==> src/rtl/pipe_fwd_ctrl_pkg.sv <==
// Shared encodings for the pipeline forward/hazard consumer.
// FSM states, hz_fwd bit positions and the pipeline NOP word.
package pipe_fwd_ctrl_pkg;

  typedef enum logic [1:0] {
    ST_RUN    = 2'd0,
    ST_HAZ    = 2'd1,
    ST_FLUSH  = 2'd2,
    ST_FREEZE = 2'd3
  } state_e;

  // hz_fwd = {EXtoEX_Rs,MEMtoEX_Rs,EXtoEX_Rt,MEMtoEX_Rt,EXtoID_Rs,MEMtoID_Rs}
  localparam int FWD_EXEX_RS  = 5;
  localparam int FWD_MEMEX_RS = 4;
  localparam int FWD_EXEX_RT  = 3;
  localparam int FWD_MEMEX_RT = 2;
  localparam int FWD_EXID_RS  = 1;
  localparam int FWD_MEMID_RS = 0;

  localparam logic [31:0] NOP_INSTR = 32'h0000_0013;

  function automatic logic [3:0] sat_inc4(input logic [3:0] v);
    return (v == 4'hF) ? v : v + 4'd1;
  endfunction

endpackage

==> src/rtl/pipe_fwd_ctrl_dff.sv <==
// Enabled D flip-flop cell with synchronous active-high clear.
// Every state, counter and pipeline register is built from it.
module dff #(
  parameter int W = 1
) (
  input  logic         clk,
  input  logic         rst,
  input  logic         en,
  input  logic [W-1:0] d,
  output logic [W-1:0] q
);

  always_ff @(posedge clk) begin
    if (rst) begin
      q <= '0;
    end else if (en) begin
      q <= d;
    end
  end

endmodule

==> src/rtl/pipe_fwd_ctrl_fwd_mux3.sv <==
// Three-way priority forward mux: a beats b beats the default.
module fwd_mux3 #(
  parameter int W = 16
) (
  input  logic         sel_hi,
  input  logic         sel_lo,
  input  logic [W-1:0] a,
  input  logic [W-1:0] b,
  input  logic [W-1:0] dflt,
  output logic [W-1:0] y
);

  always_comb begin
    y = dflt;
    if (sel_hi) begin
      y = a;
    end else if (sel_lo) begin
      y = b;
    end
  end

endmodule

==> src/rtl/pipe_fwd_ctrl.sv <==
// Hazard-request consumer: PC/IF-ID enables, bubble/flush,
// branch flush sequencing, dmem freeze and operand forwarding.
module pipe_fwd_ctrl
  import pipe_fwd_ctrl_pkg::*;
#(
  parameter int WIDTH     = 16,
  parameter int FLUSH_CYC = 2,
  parameter int MAX_STALL = 8
) (
  input  logic             clk,
  input  logic             rst,
  input  logic             hz_nop,
  input  logic             hz_pc_stall,
  input  logic [5:0]       hz_fwd,
  input  logic             br_taken,
  input  logic             dmem_stall,
  input  logic [WIDTH-1:0] id_rs_data,
  input  logic [WIDTH-1:0] id_rt_data,
  input  logic [WIDTH-1:0] exmem_result,
  input  logic [WIDTH-1:0] memwb_result,
  output logic             pc_we,
  output logic             if_id_we,
  output logic             if_id_flush,
  output logic             id_ex_bubble,
  output logic [WIDTH-1:0] jr_base,
  output logic [WIDTH-1:0] ex_opA,
  output logic [WIDTH-1:0] ex_opB,
  output logic             stall_err
);

  localparam logic [1:0] FLUSH_LD  = 2'(FLUSH_CYC - 1);
  localparam logic [3:0] STALL_LIM = 4'(MAX_STALL - 1);

  logic [1:0]       state_q, state_d;
  logic [1:0]       saved_q, saved_d;
  logic [1:0]       cur;
  logic [1:0]       flush_cnt_q, flush_cnt_d;
  logic [3:0]       stall_cnt_q, stall_cnt_d;
  logic             stall_err_q, stall_err_d;
  logic [5:0]       fwd_id_q, fwd_id_d;
  logic [3:0]       fwd_ex_q, fwd_ex_d;
  logic [WIDTH-1:0] ex_rs_q, ex_rs_d;
  logic [WIDTH-1:0] ex_rt_q, ex_rt_d;
  logic             in_flush;
  logic             ex_adv;
  logic [WIDTH-1:0] jr_y, opa_y, opb_y;

  // Releasing a freeze resumes the saved state in the same cycle.
  assign cur      = (state_q == ST_FREEZE) ? saved_q : state_q;
  assign in_flush = (cur == ST_FLUSH) && (flush_cnt_q != 2'd0);
  assign ex_adv   = ~dmem_stall;

  always_comb begin
    pc_we        = 1'b1;
    if_id_we     = 1'b1;
    if_id_flush  = 1'b0;
    id_ex_bubble = hz_nop;
    state_d      = ST_RUN;
    saved_d      = saved_q;
    flush_cnt_d  = flush_cnt_q;
    stall_cnt_d  = 4'd0;
    stall_err_d  = stall_err_q;
    priority case (1'b1)
      rst: begin
        pc_we        = 1'b0;
        if_id_we     = 1'b0;
        if_id_flush  = 1'b1;
        id_ex_bubble = 1'b1;
        flush_cnt_d  = 2'd0;
        stall_err_d  = 1'b0;
      end
      dmem_stall: begin
        pc_we        = 1'b0;
        if_id_we     = 1'b0;
        id_ex_bubble = 1'b0;
        state_d      = ST_FREEZE;
        saved_d      = cur;
        stall_cnt_d  = stall_cnt_q;
      end
      br_taken: begin
        if_id_flush  = 1'b1;
        id_ex_bubble = 1'b1;
        state_d      = ST_FLUSH;
        flush_cnt_d  = FLUSH_LD;
      end
      in_flush: begin
        if_id_flush  = 1'b1;
        id_ex_bubble = 1'b1;
        state_d      = ST_FLUSH;
        flush_cnt_d  = flush_cnt_q - 2'd1;
      end
      hz_pc_stall: begin
        pc_we        = 1'b0;
        if_id_we     = 1'b0;
        id_ex_bubble = 1'b1;
        state_d      = ST_HAZ;
        stall_cnt_d  = sat_inc4(stall_cnt_q);
        if (stall_cnt_q == STALL_LIM) begin
          stall_err_d = 1'b1;
        end
      end
      default: begin
        state_d = ST_RUN;
      end
    endcase
  end

  always_comb begin
    fwd_id_d = fwd_id_q;
    if (if_id_flush) begin
      fwd_id_d = 6'd0;
    end else if (if_id_we) begin
      fwd_id_d = hz_fwd;
    end
    fwd_ex_d = id_ex_bubble ? 4'd0
             : fwd_id_q[FWD_EXEX_RS:FWD_MEMEX_RT];
    ex_rs_d  = id_ex_bubble ? '0 : id_rs_data;
    ex_rt_d  = id_ex_bubble ? '0 : id_rt_data;
  end

  dff #(.W(2)) u_state (
    .clk(clk), .rst(rst), .en(1'b1),
    .d(state_d), .q(state_q)
  );

  dff #(.W(2)) u_saved (
    .clk(clk), .rst(rst), .en(1'b1),
    .d(saved_d), .q(saved_q)
  );

  dff #(.W(2)) u_flush_cnt (
    .clk(clk), .rst(rst), .en(1'b1),
    .d(flush_cnt_d), .q(flush_cnt_q)
  );

  dff #(.W(4)) u_stall_cnt (
    .clk(clk), .rst(rst), .en(1'b1),
    .d(stall_cnt_d), .q(stall_cnt_q)
  );

  dff #(.W(1)) u_stall_err (
    .clk(clk), .rst(rst), .en(1'b1),
    .d(stall_err_d), .q(stall_err_q)
  );

  dff #(.W(6)) u_fwd_id (
    .clk(clk), .rst(rst), .en(1'b1),
    .d(fwd_id_d), .q(fwd_id_q)
  );

  dff #(.W(4)) u_fwd_ex (
    .clk(clk), .rst(rst), .en(ex_adv),
    .d(fwd_ex_d), .q(fwd_ex_q)
  );

  dff #(.W(WIDTH)) u_ex_rs (
    .clk(clk), .rst(rst), .en(ex_adv),
    .d(ex_rs_d), .q(ex_rs_q)
  );

  dff #(.W(WIDTH)) u_ex_rt (
    .clk(clk), .rst(rst), .en(ex_adv),
    .d(ex_rt_d), .q(ex_rt_q)
  );

  fwd_mux3 #(.W(WIDTH)) u_mux_jr (
    .sel_hi(fwd_id_q[FWD_EXID_RS]),
    .sel_lo(fwd_id_q[FWD_MEMID_RS]),
    .a(exmem_result),
    .b(memwb_result),
    .dflt(id_rs_data),
    .y(jr_y)
  );

  fwd_mux3 #(.W(WIDTH)) u_mux_a (
    .sel_hi(fwd_ex_q[FWD_EXEX_RS - FWD_MEMEX_RT]),
    .sel_lo(fwd_ex_q[FWD_MEMEX_RS - FWD_MEMEX_RT]),
    .a(exmem_result),
    .b(memwb_result),
    .dflt(ex_rs_q),
    .y(opa_y)
  );

  fwd_mux3 #(.W(WIDTH)) u_mux_b (
    .sel_hi(fwd_ex_q[FWD_EXEX_RT - FWD_MEMEX_RT]),
    .sel_lo(fwd_ex_q[0]),
    .a(exmem_result),
    .b(memwb_result),
    .dflt(ex_rt_q),
    .y(opb_y)
  );

  assign jr_base   = rst ? '0 : jr_y;
  assign ex_opA    = rst ? '0 : opa_y;
  assign ex_opB    = rst ? '0 : opb_y;
  assign stall_err = stall_err_q;

endmodule

==> config.mk <==
export PLATFORM = asap7
export DESIGN_NAME = pipe_fwd_ctrl
export DESIGN_NICKNAME = d
export VERILOG_FILES = /design/src/rtl/pipe_fwd_ctrl_pkg.sv /design/src/rtl/pipe_fwd_ctrl_dff.sv /design/src/rtl/pipe_fwd_ctrl_fwd_mux3.sv /design/src/rtl/pipe_fwd_ctrl.sv
export SDC_FILE = /design/constraint.sdc
export NUM_CORES = 1
export LEC_CHECK = 0
export BUFFER_PORTS_ARGS = -buffer_cell BUFx2_ASAP7_75t_R
export CAP_MARGIN = 15
export CORE_MARGIN = 0.5
export CORE_UTILIZATION = 25
export CORNER = TC
export DETAILED_ROUTE_END_ITERATION = 10
export SLEW_MARGIN = 10
export SYNTH_ARGS = -nofsm -noshare
export SYNTH_HDL_FRONTEND = slang
export SYNTH_SLANG_ARGS = --single-unit
==> constraint.sdc <==
# times in ps, capacitances in fF
create_clock -name clk -period 570 [get_ports clk]
set_clock_uncertainty 5 [all_clocks]
set_input_delay 114 -clock clk [delete_from_list [all_inputs] [get_ports clk]]
set_output_delay 114 -clock clk [all_outputs]
set_load 0.5 [all_outputs]
==> reports/metrics.cfg, run 1 <==
[cells_and_area]
register_area_sq_um=15.5
final_util_pct=30.7
finish.cell_count_without_fillers=673
post_route_cells_drive_above_1_share_pct=59.8
post_synthesis_to_final_layout_area_growth_pct=21.4
commonest_non_fill_non_tap_cell_in_the_layout=BUFx2_ASAP7_75t_R
multiInputGateArea_sq_um=32.0
num-nets-final=640
fill_cells=1072
diode_count=0
most_frequent_cells_in_the_layout=BUFx2_ASAP7_75t_R (128), OA211x2_ASAP7_75t_R (87), INVx1_ASAP7_75t_R (83)

[global_routing]
grt_pass1_wl_um=2190
pin_count_of_the_biggest_net_entering_global_routing=45
first_global_vias=4224
overflow=0
globalRouteTotalUtil_pct=7.09

[place]
dp_slack_ps=144
detailed_placement_wirelength_estimate_um=1050
place.gp.congestion=0.559
port_bufs=128
numPlacedInstances=665

[drt]
drt-wirelength-per-cell_um=2.15
dr_wl_m4_um=143
first_pass_iters=3
final_antenna_net_count=0
length_of_routed_wiring_on_m2_um=595
route.m3.wl_um=646
post_drt_via_cell_ratio=6.64
total_via_count_after_detailed_routing=4469
totalWireLength_um=1450
detail_route.iter0.violations=94
drcViolationCount=0

[synthesis]
post_synth.cell_area_avg_sq_um=0.118
synth_sequential_area_ratio_pct=28.6
synth_fp_nets=533
yosysWarnings=1
synthCells=457
synthDistinctLibCells=25
yosys_register_bits=53
netlist_area_sq_um=53.9

[power_and_ir_drop]
leakagePower_nw=66.9
p_per_area_nw_per_um2=3470
total_power_mw=0.227
ir_worst_vdd_v=0.00108

[floorplanning]
core_sq_um=213
fp.dieArea_sq_um=246
rows=54
dieHeight_um=15.7
design.portCount=129
die-width_um=15.7
initial_utilization_pct=25.3

[critical_path]
worstPathMaxFanout=17
critical_path.startpoint_type=flop
cp_data_arrival_time_ps=354
crit_type=flop to primary output
end_kind=primary output
cp.required_ps=451

[timing]
actual_transition_at_the_worst_max_transition_pin_ps=216
layout_worst_path_cycle_share_pct=82.9
timing_hold_violations_final=0
finalMaxSlewViolations=0
setup_viol=0
post-route-worst-setup-slack_ps=97.2
fmaxAchievable_ghz=2.12
rsz0062_at_grt=false
min_period_ps=473
worst_slew_margin_rel_pct=32.4
tns_ps=0

[clock_network]
cts.reportedPaths.clkPinSlew_ps=34
cts_resized=0
cts-hold-fix-buffers=0
ctsLongestPathBuffers=2
clk_latency_ps=62
cts_inserted_buffers=5
cts_tree=built
clock_tree.root_cell=BUFx4_ASAP7_75t_R
clkSinkCount=53
postCtsSetupBuffers=0
h-tree-depth=2

[job]
cap_viol_max_count=0

[outcome]
status=finished clean

[hold_path]
hp-class=flop to flop

## report_power, final
part / switching (mW) / internal, mW / total [mW] / leakage [nW]
combinational: 0.0230 / 0.0274 / 0.0505 / 54.3
clock: 0.0410 / 0.0197 / 0.0606 / 0.978
sequential: 0.00349 / 0.112 / 0.116 / 11.7
## stage by stage
step | area (sq um) | hold WS [ps]
floorplan | 53.9 | 45.7
global placement | 64.4 | 47.2
detailed placement | 64.4 | 47.7
CTS | 65.5 | 47.3
global route | 65.5 | 48.4
finish | 65.5 | 47.4
## logic make-up after synthesis
logic type / after synthesis / share of synthesized area, %
AOI/OAI and AO/OA: 157 / 34.9
buffers and inverters: 119 / 12.0
DFF: 53 / 28.6
and+or+nand+nor: 128 / 24.5
## final cells by class
| type | instances | share of cell area, % |
|---|---|---|
| multi-input cells | 285 | 48.9 |
| flip-flops and latches | 53 | 23.6 |
| repair buffers | 135 | 15.5 |
| inverters | 84 | 5.63 |
| well taps | 108 | 4.81 |
| clock inverters | 3 | 0.802 |
| clock buffers | 5 | 0.780 |
## state kept, by name, summed over array words and instances (netlist names)
name / cells
u_ex_rs.q: 16
u_ex_rt.q: 16
u_fwd_id.q: 6
u_fwd_ex.q: 4
u_stall_cnt.q: 4
u_flush_cnt.q: 2
u_saved.q: 2
u_state.q: 2
u_stall_err.q: 1
## per-layer routing
layer	vias to the layer above	part of all wire [%]	global-route usage [%]
M7	-	0	0
M6	0	0	0
M5	0	4.4	2.41
M4	63	9.9	2.01
M3	280	45	13.2
M2	2352	41	17.1
M1	1774	-	-
## Yosys cell counts
cell type / number / area share, %
AND2x2_ASAP7_75t_R: 24 / 3.9
AND2x4_ASAP7_75t_R: 32 / 8.6
AND3x1_ASAP7_75t_R: 2 / 0.32
AND4x2_ASAP7_75t_R: 1 / 0.22
AO21x1_ASAP7_75t_R: 18 / 2.9
AO221x1_ASAP7_75t_R: 2 / 0.54
AO22x1_ASAP7_75t_R: 6 / 1.5
AO22x2_ASAP7_75t_R: 30 / 8.1
AOI211x1_ASAP7_75t_R: 1 / 0.32
AOI21x1_ASAP7_75t_R: 5 / 1.1
BUFx2_ASAP7_75t_R: 30 / 4.1
BUFx3_ASAP7_75t_R: 2 / 0.32
BUFx6f_ASAP7_75t_R: 3 / 0.81
DFFHQNx1_ASAP7_75t_R: 53 / 29
INVx1_ASAP7_75t_R: 84 / 6.8
NAND2x1_ASAP7_75t_R: 36 / 5.8
NOR2x1_ASAP7_75t_R: 3 / 0.49
OA211x2_ASAP7_75t_R: 87 / 19
OA21x2_ASAP7_75t_R: 3 / 0.57
OAI21x1_ASAP7_75t_R: 5 / 1.1
OR2x2_ASAP7_75t_R: 16 / 2.6
OR3x1_ASAP7_75t_R: 10 / 1.6
OR4x1_ASAP7_75t_R: 2 / 0.38
OR5x1_ASAP7_75t_R: 1 / 0.22
OR5x2_ASAP7_75t_R: 1 / 0.24
## worst max-delay path: stages (launching register included)
cell,delay (ps)
DFFHQNx1_ASAP7_75t_R,107
INVx1_ASAP7_75t_R,87
AO21x1_ASAP7_75t_R,44
OA211x2_ASAP7_75t_R,32
BUFx2_ASAP7_75t_R,20
## final timing paths
kind	startpoint	slack, ps	to	cells after the start
setup / recovery	u_fwd_id.q[0]	97	jr_base[0]	4
hold / removal	u_flush_cnt.q[1]	47	u_flush_cnt.q[1]	1
setup reg to reg	u_fwd_id.q[1]	293	u_fwd_id.q[1]	2
hold reg to reg	u_flush_cnt.q[1]	47	u_flush_cnt.q[1]	1
(Power assumes the default switching activity.)
==> run 2: changes to the inputs <==
- ABC_AREA: default -> 1
- clock period: 570 -> 410 ps (I/O delays scaled with it)
==> reports/metrics.cfg, run 2 <==
[outcome]
status=finished clean  ; unchanged

[timing]
rsz0062_at_grt=false  ; unchanged
worst_hold_slack_ps=32.1  ; was 47.4 ps
layout_worst_path_cycle_share_pct=92.1
finalMaxSlewViolations=0  ; unchanged
min_period_ps=377
timing_hold_violations_final=0  ; unchanged
actual_transition_at_the_worst_max_transition_pin_ps=160  ; was 216 ps
setup_viol=0  ; unchanged
tns_ps=0  ; unchanged
fmaxAchievable_ghz=2.65
worst_slew_margin_rel_pct=49.9  ; was 32.4%

[synthesis]
synth_fp_nets=587  ; was 533
synthMostInstantiatedCell=OA21x2_ASAP7_75t_R  ; was OA211x2_ASAP7_75t_R
yosys_register_bits=53  ; unchanged
netlist_top_cells_area=DFFHQNx1_ASAP7_75t_R (25%), OA21x2_ASAP7_75t_R (11%), AOI221x1_ASAP7_75t_R (10%)  ; was DFFHQNx1_ASAP7_75t_R (29%), OA211x2_ASAP7_75t_R (19%), AND2x4_ASAP7_75t_R (8.6%)
synth_top_area_share_pct=24.8  ; was 28.6%
synthDistinctLibCells=23  ; was 25
synth_cell_count_leaders=OA21x2_ASAP7_75t_R (67), DFFHQNx1_ASAP7_75t_R (53), AND2x2_ASAP7_75t_R (52)  ; was OA211x2_ASAP7_75t_R (87), INVx1_ASAP7_75t_R (84), DFFHQNx1_ASAP7_75t_R (53)
yosys.area.top_type=DFFHQNx1_ASAP7_75t_R  ; unchanged
synth_sequential_area_ratio_pct=24.8  ; was 28.6%
async_s_r_ff_share_synth_pct=0  ; unchanged
netlist_area_sq_um=62.3  ; was 53.9 sq um
post_synth.cell_area_avg_sq_um=0.122  ; was 0.118 sq um
yosysWarnings=1  ; unchanged
dominantRegCellSynth=DFFHQNx1_ASAP7_75t_R  ; unchanged
synthCells=511  ; was 457

[place]
place.gp.congestion=0.515  ; was 0.559
detailed_placement_wirelength_estimate_um=1240  ; was 1050 um
dpl_cell_area_sq_um=73.1  ; was 64.4 sq um
port_bufs=128  ; unchanged

[global_routing]
globalRouteTotalUtil_pct=7.18  ; was 7.09%
first_global_vias=4498  ; was 4224
pin_count_of_the_biggest_net_entering_global_routing=70  ; was 45
grt_pass1_wl_um=2500  ; was 2190 um
overflow=0  ; unchanged

[floorplanning]
design.portCount=129  ; unchanged
dieHeight_um=16.8  ; was 15.7 um
initial_utilization_pct=25.3  ; about the same
fp.dieArea_sq_um=282  ; was 246 sq um
core_sq_um=246  ; was 213 sq um
die-width_um=16.8  ; was 15.7 um
rows=58  ; was 54

[critical_path]
critical_path.startpoint_type=flop  ; unchanged
crit_type=flop to primary output  ; unchanged
cp.required_ps=323  ; was 451 ps
cp_data_arrival_time_ps=290  ; was 354 ps
timing.critical_path.slowest_cell_delay_ps=53  ; was 107 ps
cpLargestDelayFamily=buffers and inverters  ; unchanged
critPathBufInv=3  ; was 2
timing.critical_path.cells=INVx1 > BUFx6f > OA21x2 > AOI221x1 > BUFx2  ; was INVx1 > AO21x1 > OA211x2 > BUFx2
worstPathMaxFanout=24  ; was 17
crit_path_top_delay_cell=DFFHQNx1_ASAP7_75t_R  ; unchanged
end_kind=primary output  ; unchanged

[clock_network]
h-tree-depth=2  ; unchanged
ctsLongestPathBuffers=2  ; unchanged
cts_inserted_buffers=5  ; unchanged
clock_tree.root_cell=BUFx4_ASAP7_75t_R  ; unchanged
clkSinkCount=53  ; unchanged
cts_resized=0  ; unchanged
cts_tree=built  ; unchanged
clk_latency_ps=61  ; was 62 ps
cts.reportedPaths.clkPinSlew_ps=31  ; was 34 ps
cts-hold-fix-buffers=0  ; unchanged

[cells_and_area]
commonest_non_fill_non_tap_cell_in_the_layout=BUFx2_ASAP7_75t_R  ; unchanged
num-nets-final=693  ; was 640
design_area_sq_um=74.0  ; was 65.5 sq um
diode_count=0  ; unchanged
final_util_pct=30.1  ; was 30.7%
post_route_cells_drive_above_1_share_pct=50.2  ; was 59.8%
top_regs=u_ex_rs.q: 16 flops, u_ex_rt.q: 16 flops, u_fwd_id.q: 6 flops  ; unchanged
fill_cells=1173  ; was 1072
most_frequent_cells_in_the_layout=BUFx2_ASAP7_75t_R (127), OA21x2_ASAP7_75t_R (67), DFFHQNx1_ASAP7_75t_R (53)  ; was BUFx2_ASAP7_75t_R (128), OA211x2_ASAP7_75t_R (87), INVx1_ASAP7_75t_R (83)
post_synthesis_to_final_layout_area_growth_pct=18.7  ; was 21.4%

[hold_path]
hp-class=primary input to flop  ; was flop to flop

[drt]
drcViolationCount=0  ; unchanged
first_pass_iters=4  ; was 3
totalWireLength_um=1670  ; was 1450 um
total_via_count_after_detailed_routing=4848  ; was 4469
post_drt_via_cell_ratio=6.61  ; was 6.64
detail_route.iter0.violations=52  ; was 94
final_antenna_net_count=0  ; unchanged
drt-wirelength-per-cell_um=2.28  ; was 2.15 um

[job]
cap_viol_max_count=0  ; unchanged

[power_and_ir_drop]
total_power_mw=0.350  ; was 0.227 mW
ir_worst_vdd_v=0.00152  ; was 0.00108 V
leakagePower_nw=66.6  ; was 66.9 nW
p_per_area_nw_per_um2=4730  ; was 3470 nW/um^2

==> run 2: cells by family after synthesis <==
group	count (synthesis)	synth area share [%]
AO/OA/AOI/OAI	181	35.9
flip-flops	53	24.8
buffers and inverters	97	9.52
AND/OR/NAND/NOR	180	29.8
==> run 2: path summary, 6_finish.rpt <==
| path | slack [ps] | depth (start not counted) | startpoint | endpoint |
|---|---|---|---|---|
| max | 33 | 5 | u_fwd_ex.q[2] | ex_opA[2] |
| min | 32 | 3 | hz_fwd[4] | u_fwd_id.q[4] |
| max reg2reg | 112 | 8 | u_flush_cnt.q[0] | u_ex_rs.q[0] |
| min reg2reg | 52 | 1 | u_flush_cnt.q[0] | u_flush_cnt.q[0] |
==> run 2: area by class of cell <==
cell class / count / area (sq um) / area share, %
multi-input combinational: 361 / 40.9 / 55.3
clock buffer: 5 / 0.510 / 0.690
tap: 116 / 3.38 / 4.57
inverter: 51 / 2.29 / 3.09
clock inverter: 2 / 0.190 / 0.256
sequential: 53 / 15.5 / 20.9
timing repair buffer: 145 / 11.2 / 15.2
==> run 2: metal layers <==
metal / vias up / track usage [%] / wire, um
M1: 1932 / - / -
M2: 2595 / 16.7 / 694
M3: 244 / 13.6 / 768
M4: 77 / 3.02 / 156
M5: 0 / 1.80 / 52
M6: 0 / 0 / 0
M7: - / 0 / 0
==> run 2: timing repair <==
item                       4_1_cts  5_1_grt
setup endpoints to repair        0        2
hold endpoints to repair         0        0
setup buffers                    0        2
==> run 2: tightest hold or removal path, stage by stage <==
cell and delay, ps:
BUFx2_ASAP7_75t_R 15, INVx1_ASAP7_75t_R 8, AOI21x1_ASAP7_75t_R 9
==> run 2: power breakdown <==
part / switching (mW) / internal [mW] / total (mW) / leakage, nW
Clock: 0.0537 / 0.0252 / 0.0790 / 0.827
Combinational: 0.0588 / 0.0505 / 0.109 / 54.1
Sequential: 0.00324 / 0.159 / 0.162 / 11.7
==> run 2: metrics by stage <==
step	setup WS [ps]	std cells
finish	32.5	733
global route	19.7	733
CTS	10.6	731
detailed placement	55.5	724
global placement	57.7	724
floorplan	83.0	511
==> run 3: changes to the inputs <==
- clock period: 410 -> 453 ps (I/O delays scaled with it)
==> reports/metrics.cfg, run 3 (same netlist as run 2, synthesis figures left out) <==
[power_and_ir_drop]
share_seq_of_total_power_pct=46.7  ; was 46.2%
ir_worst_vdd_v=0.00154  ; was 0.00152 V
p_per_area_nw_per_um2=4280  ; was 4730 nW/um^2
total_power_mw=0.314  ; was 0.350 mW
clockPowerShare_pct=22.2  ; was 22.6%
internal_power_mw=0.212  ; was 0.234 mW
power.switching_fraction_pct=32.5  ; was 33.1%
comb_power_share_pct=31.1  ; was 31.2%
leakagePower_nw=65.6  ; was 66.6 nW
p_sw_mw=0.102  ; was 0.116 mW

[clock_network]
postCtsSetupBuffers=0  ; unchanged
ctsLongestPathBuffers=2  ; unchanged
clk_latency_ps=60  ; was 61 ps
cts_tree=built  ; unchanged
cts.reportedPaths.clkPinSlew_ps=30  ; was 31 ps
clkSinkCount=53  ; unchanged
clock_tree.root_cell=BUFx4_ASAP7_75t_R  ; unchanged
cts_inserted_buffers=5  ; unchanged
h-tree-depth=2  ; unchanged
cts-hold-fix-buffers=0  ; unchanged
cts_resized=0  ; unchanged

[critical_path]
r2r_end=u_ex_rt.q[6]  ; was u_ex_rs.q[0]
worstPathMaxFanout=17  ; was 24
rr_worst_depth=8  ; unchanged
cp_data_arrival_time_ps=329  ; was 290 ps
end_kind=primary output  ; unchanged
critical_path.startpoint_type=flop  ; unchanged
crit_type=flop to primary output  ; unchanged
critical_path_depth_in_cells=4  ; was 5
r2r_setup_slack_ps=168  ; was 112 ps
cp.required_ps=357  ; was 323 ps
reg2reg_from=u_state.q[0]  ; was u_flush_cnt.q[0]
critPathBufInv=3  ; unchanged
timing.critical_path.from=u_fwd_ex.q[1]  ; was u_fwd_ex.q[2]
crit_path_top_delay_cell=INVx1_ASAP7_75t_R  ; was DFFHQNx1_ASAP7_75t_R
critPathCapture=ex_opB[13]  ; was ex_opA[2]
cpLargestDelayFamily=buffers and inverters  ; unchanged
timing.critical_path.slowest_cell_delay_ps=93  ; was 53 ps
timing.critical_path.cells=BUFx3 > INVx1 > AOI221x1 > BUFx2  ; was INVx1 > BUFx6f > OA21x2 > AOI221x1 > BUFx2

[drt]
length_of_routed_wiring_on_m2_um=684  ; was 694 um
dr_wl_m4_um=144  ; was 156 um
drt-wirelength-per-cell_um=2.28  ; about the same
total_via_count_after_detailed_routing=4814  ; was 4848
totalWireLength_um=1670  ; about the same
drcViolationCount=0  ; unchanged
first_pass_iters=3  ; was 4
final_antenna_net_count=0  ; unchanged
post_drt_via_cell_ratio=6.59  ; was 6.61
route.m3.wl_um=774  ; was 768 um
detail_route.iter0.violations=60  ; was 52

[timing]
worst_slew_margin_rel_pct=33.1  ; was 49.9%
worst_hold_slack_ps=39.4  ; was 32.1 ps
actual_transition_at_the_worst_max_transition_pin_ps=214  ; was 160 ps
setup_viol=0  ; unchanged
tns_ps=0  ; unchanged
timing_hold_violations_final=0  ; unchanged
rsz0062_at_grt=false  ; unchanged
fmaxAchievable_ghz=2.36
post-route-worst-setup-slack_ps=28.5  ; was 32.5 ps
finalMaxSlewViolations=0  ; unchanged
min_period_ps=425
layout_worst_path_cycle_share_pct=93.7

[place]
numPlacedInstances=723  ; was 724
detailed_placement_wirelength_estimate_um=1240  ; about the same
dpl_cell_area_sq_um=72.8  ; was 73.1 sq um
dp_slack_ps=81.0  ; was 55.5 ps
port_bufs=128  ; unchanged
place.gp.congestion=0.520  ; was 0.515

[cells_and_area]
num-nets-final=690  ; was 693
top_regs=u_ex_rs.q: 16 flops, u_ex_rt.q: 16 flops, u_fwd_id.q: 6 flops  ; unchanged
post_synthesis_to_final_layout_area_growth_pct=17.9  ; was 18.7%
final_util_pct=29.9  ; was 30.1%
register_area_sq_um=15.5  ; unchanged
post_route_cells_drive_above_1_share_pct=50.0  ; was 50.2%
most_frequent_cells_in_the_layout=BUFx2_ASAP7_75t_R (128), OA21x2_ASAP7_75t_R (67), DFFHQNx1_ASAP7_75t_R (53)  ; was BUFx2_ASAP7_75t_R (127), OA21x2_ASAP7_75t_R (67), DFFHQNx1_ASAP7_75t_R (53)
commonest_non_fill_non_tap_cell_in_the_layout=BUFx2_ASAP7_75t_R  ; unchanged
multiInputGateArea_sq_um=40.9  ; unchanged
diode_count=0  ; unchanged
finish.cell_count_without_fillers=730  ; was 733
fill_cells=1190  ; was 1173
design_area_sq_um=73.5  ; was 74.0 sq um

[floorplanning]
dieHeight_um=16.8  ; unchanged
rows=58  ; unchanged
initial_utilization_pct=25.3  ; unchanged
die-width_um=16.8  ; unchanged
core_sq_um=246  ; unchanged
design.portCount=129  ; unchanged
fp.dieArea_sq_um=282  ; unchanged

[global_routing]
pin_count_of_the_biggest_net_entering_global_routing=70  ; unchanged
globalRouteTotalUtil_pct=7.10  ; was 7.18%
overflow=0  ; unchanged
grt_pass1_wl_um=2480  ; was 2500 um
first_global_vias=4431  ; was 4498

[hold_path]
hp-start=rst  ; was hz_fwd[4]
timing.hold.worst_path_depth=2  ; was 3
hp-class=primary input to flop  ; unchanged

[job]
cap_viol_max_count=0  ; unchanged

[outcome]
status=finished clean  ; unchanged

==> run 3: how the worst min path moves through the flow <==
stage | end | slack [ps]
floorplan | u_flush_cnt.q[0] | 57
global placement | u_flush_cnt.q[0] | 60
detailed placement | u_flush_cnt.q[0] | 60
CTS | u_flush_cnt.q[0] | 38
global route | u_flush_cnt.q[0] | 35
finish | u_flush_cnt.q[0] | 39
==> run 3: power by group through the flow <==
stage	registers (mW)	logic [mW]	clock network [mW]
floorplan	0.153	0.0704	0
global placement	0.153	0.0985	0
detailed placement	0.153	0.0984	0
CTS	0.147	0.0987	0.0714
global route	0.147	0.103	0.0751
finish	0.147	0.0978	0.0697
==> run 3: layout make-up <==
class                   count  area share, %
multi-input cells         361           55.7
flip-flops and latches     53           21.0
clock inverters             1          0.139
well taps                 116           4.60
clock buffers               6          0.794
repair buffers            142           14.6
inverters                  51           3.12
==> run 3: routing by layer <==
| layer | GRT usage (%) | share of wire, % |
|---|---|---|
| M6 | 0 | 0 |
| M5 | 1.93 | 3.7 |
| M2 | 16.1 | 41 |
| M3 | 13.8 | 46 |
| M4 | 2.89 | 8.6 |
| M7 | 0 | 0 |
==> run 3: worst register-to-register path, stage by stage (launching register included) <==
cell and delay [ps]:
DFFHQNx1_ASAP7_75t_R 67, INVx1_ASAP7_75t_R 17, AOI21x1_ASAP7_75t_R 14, NAND2x1_ASAP7_75t_R 15, OAI21x1_ASAP7_75t_R 13, AOI21x1_ASAP7_75t_R 25, BUFx6f_ASAP7_75t_R 55, NAND3x1_ASAP7_75t_R 43
AOI21x1_ASAP7_75t_R 17
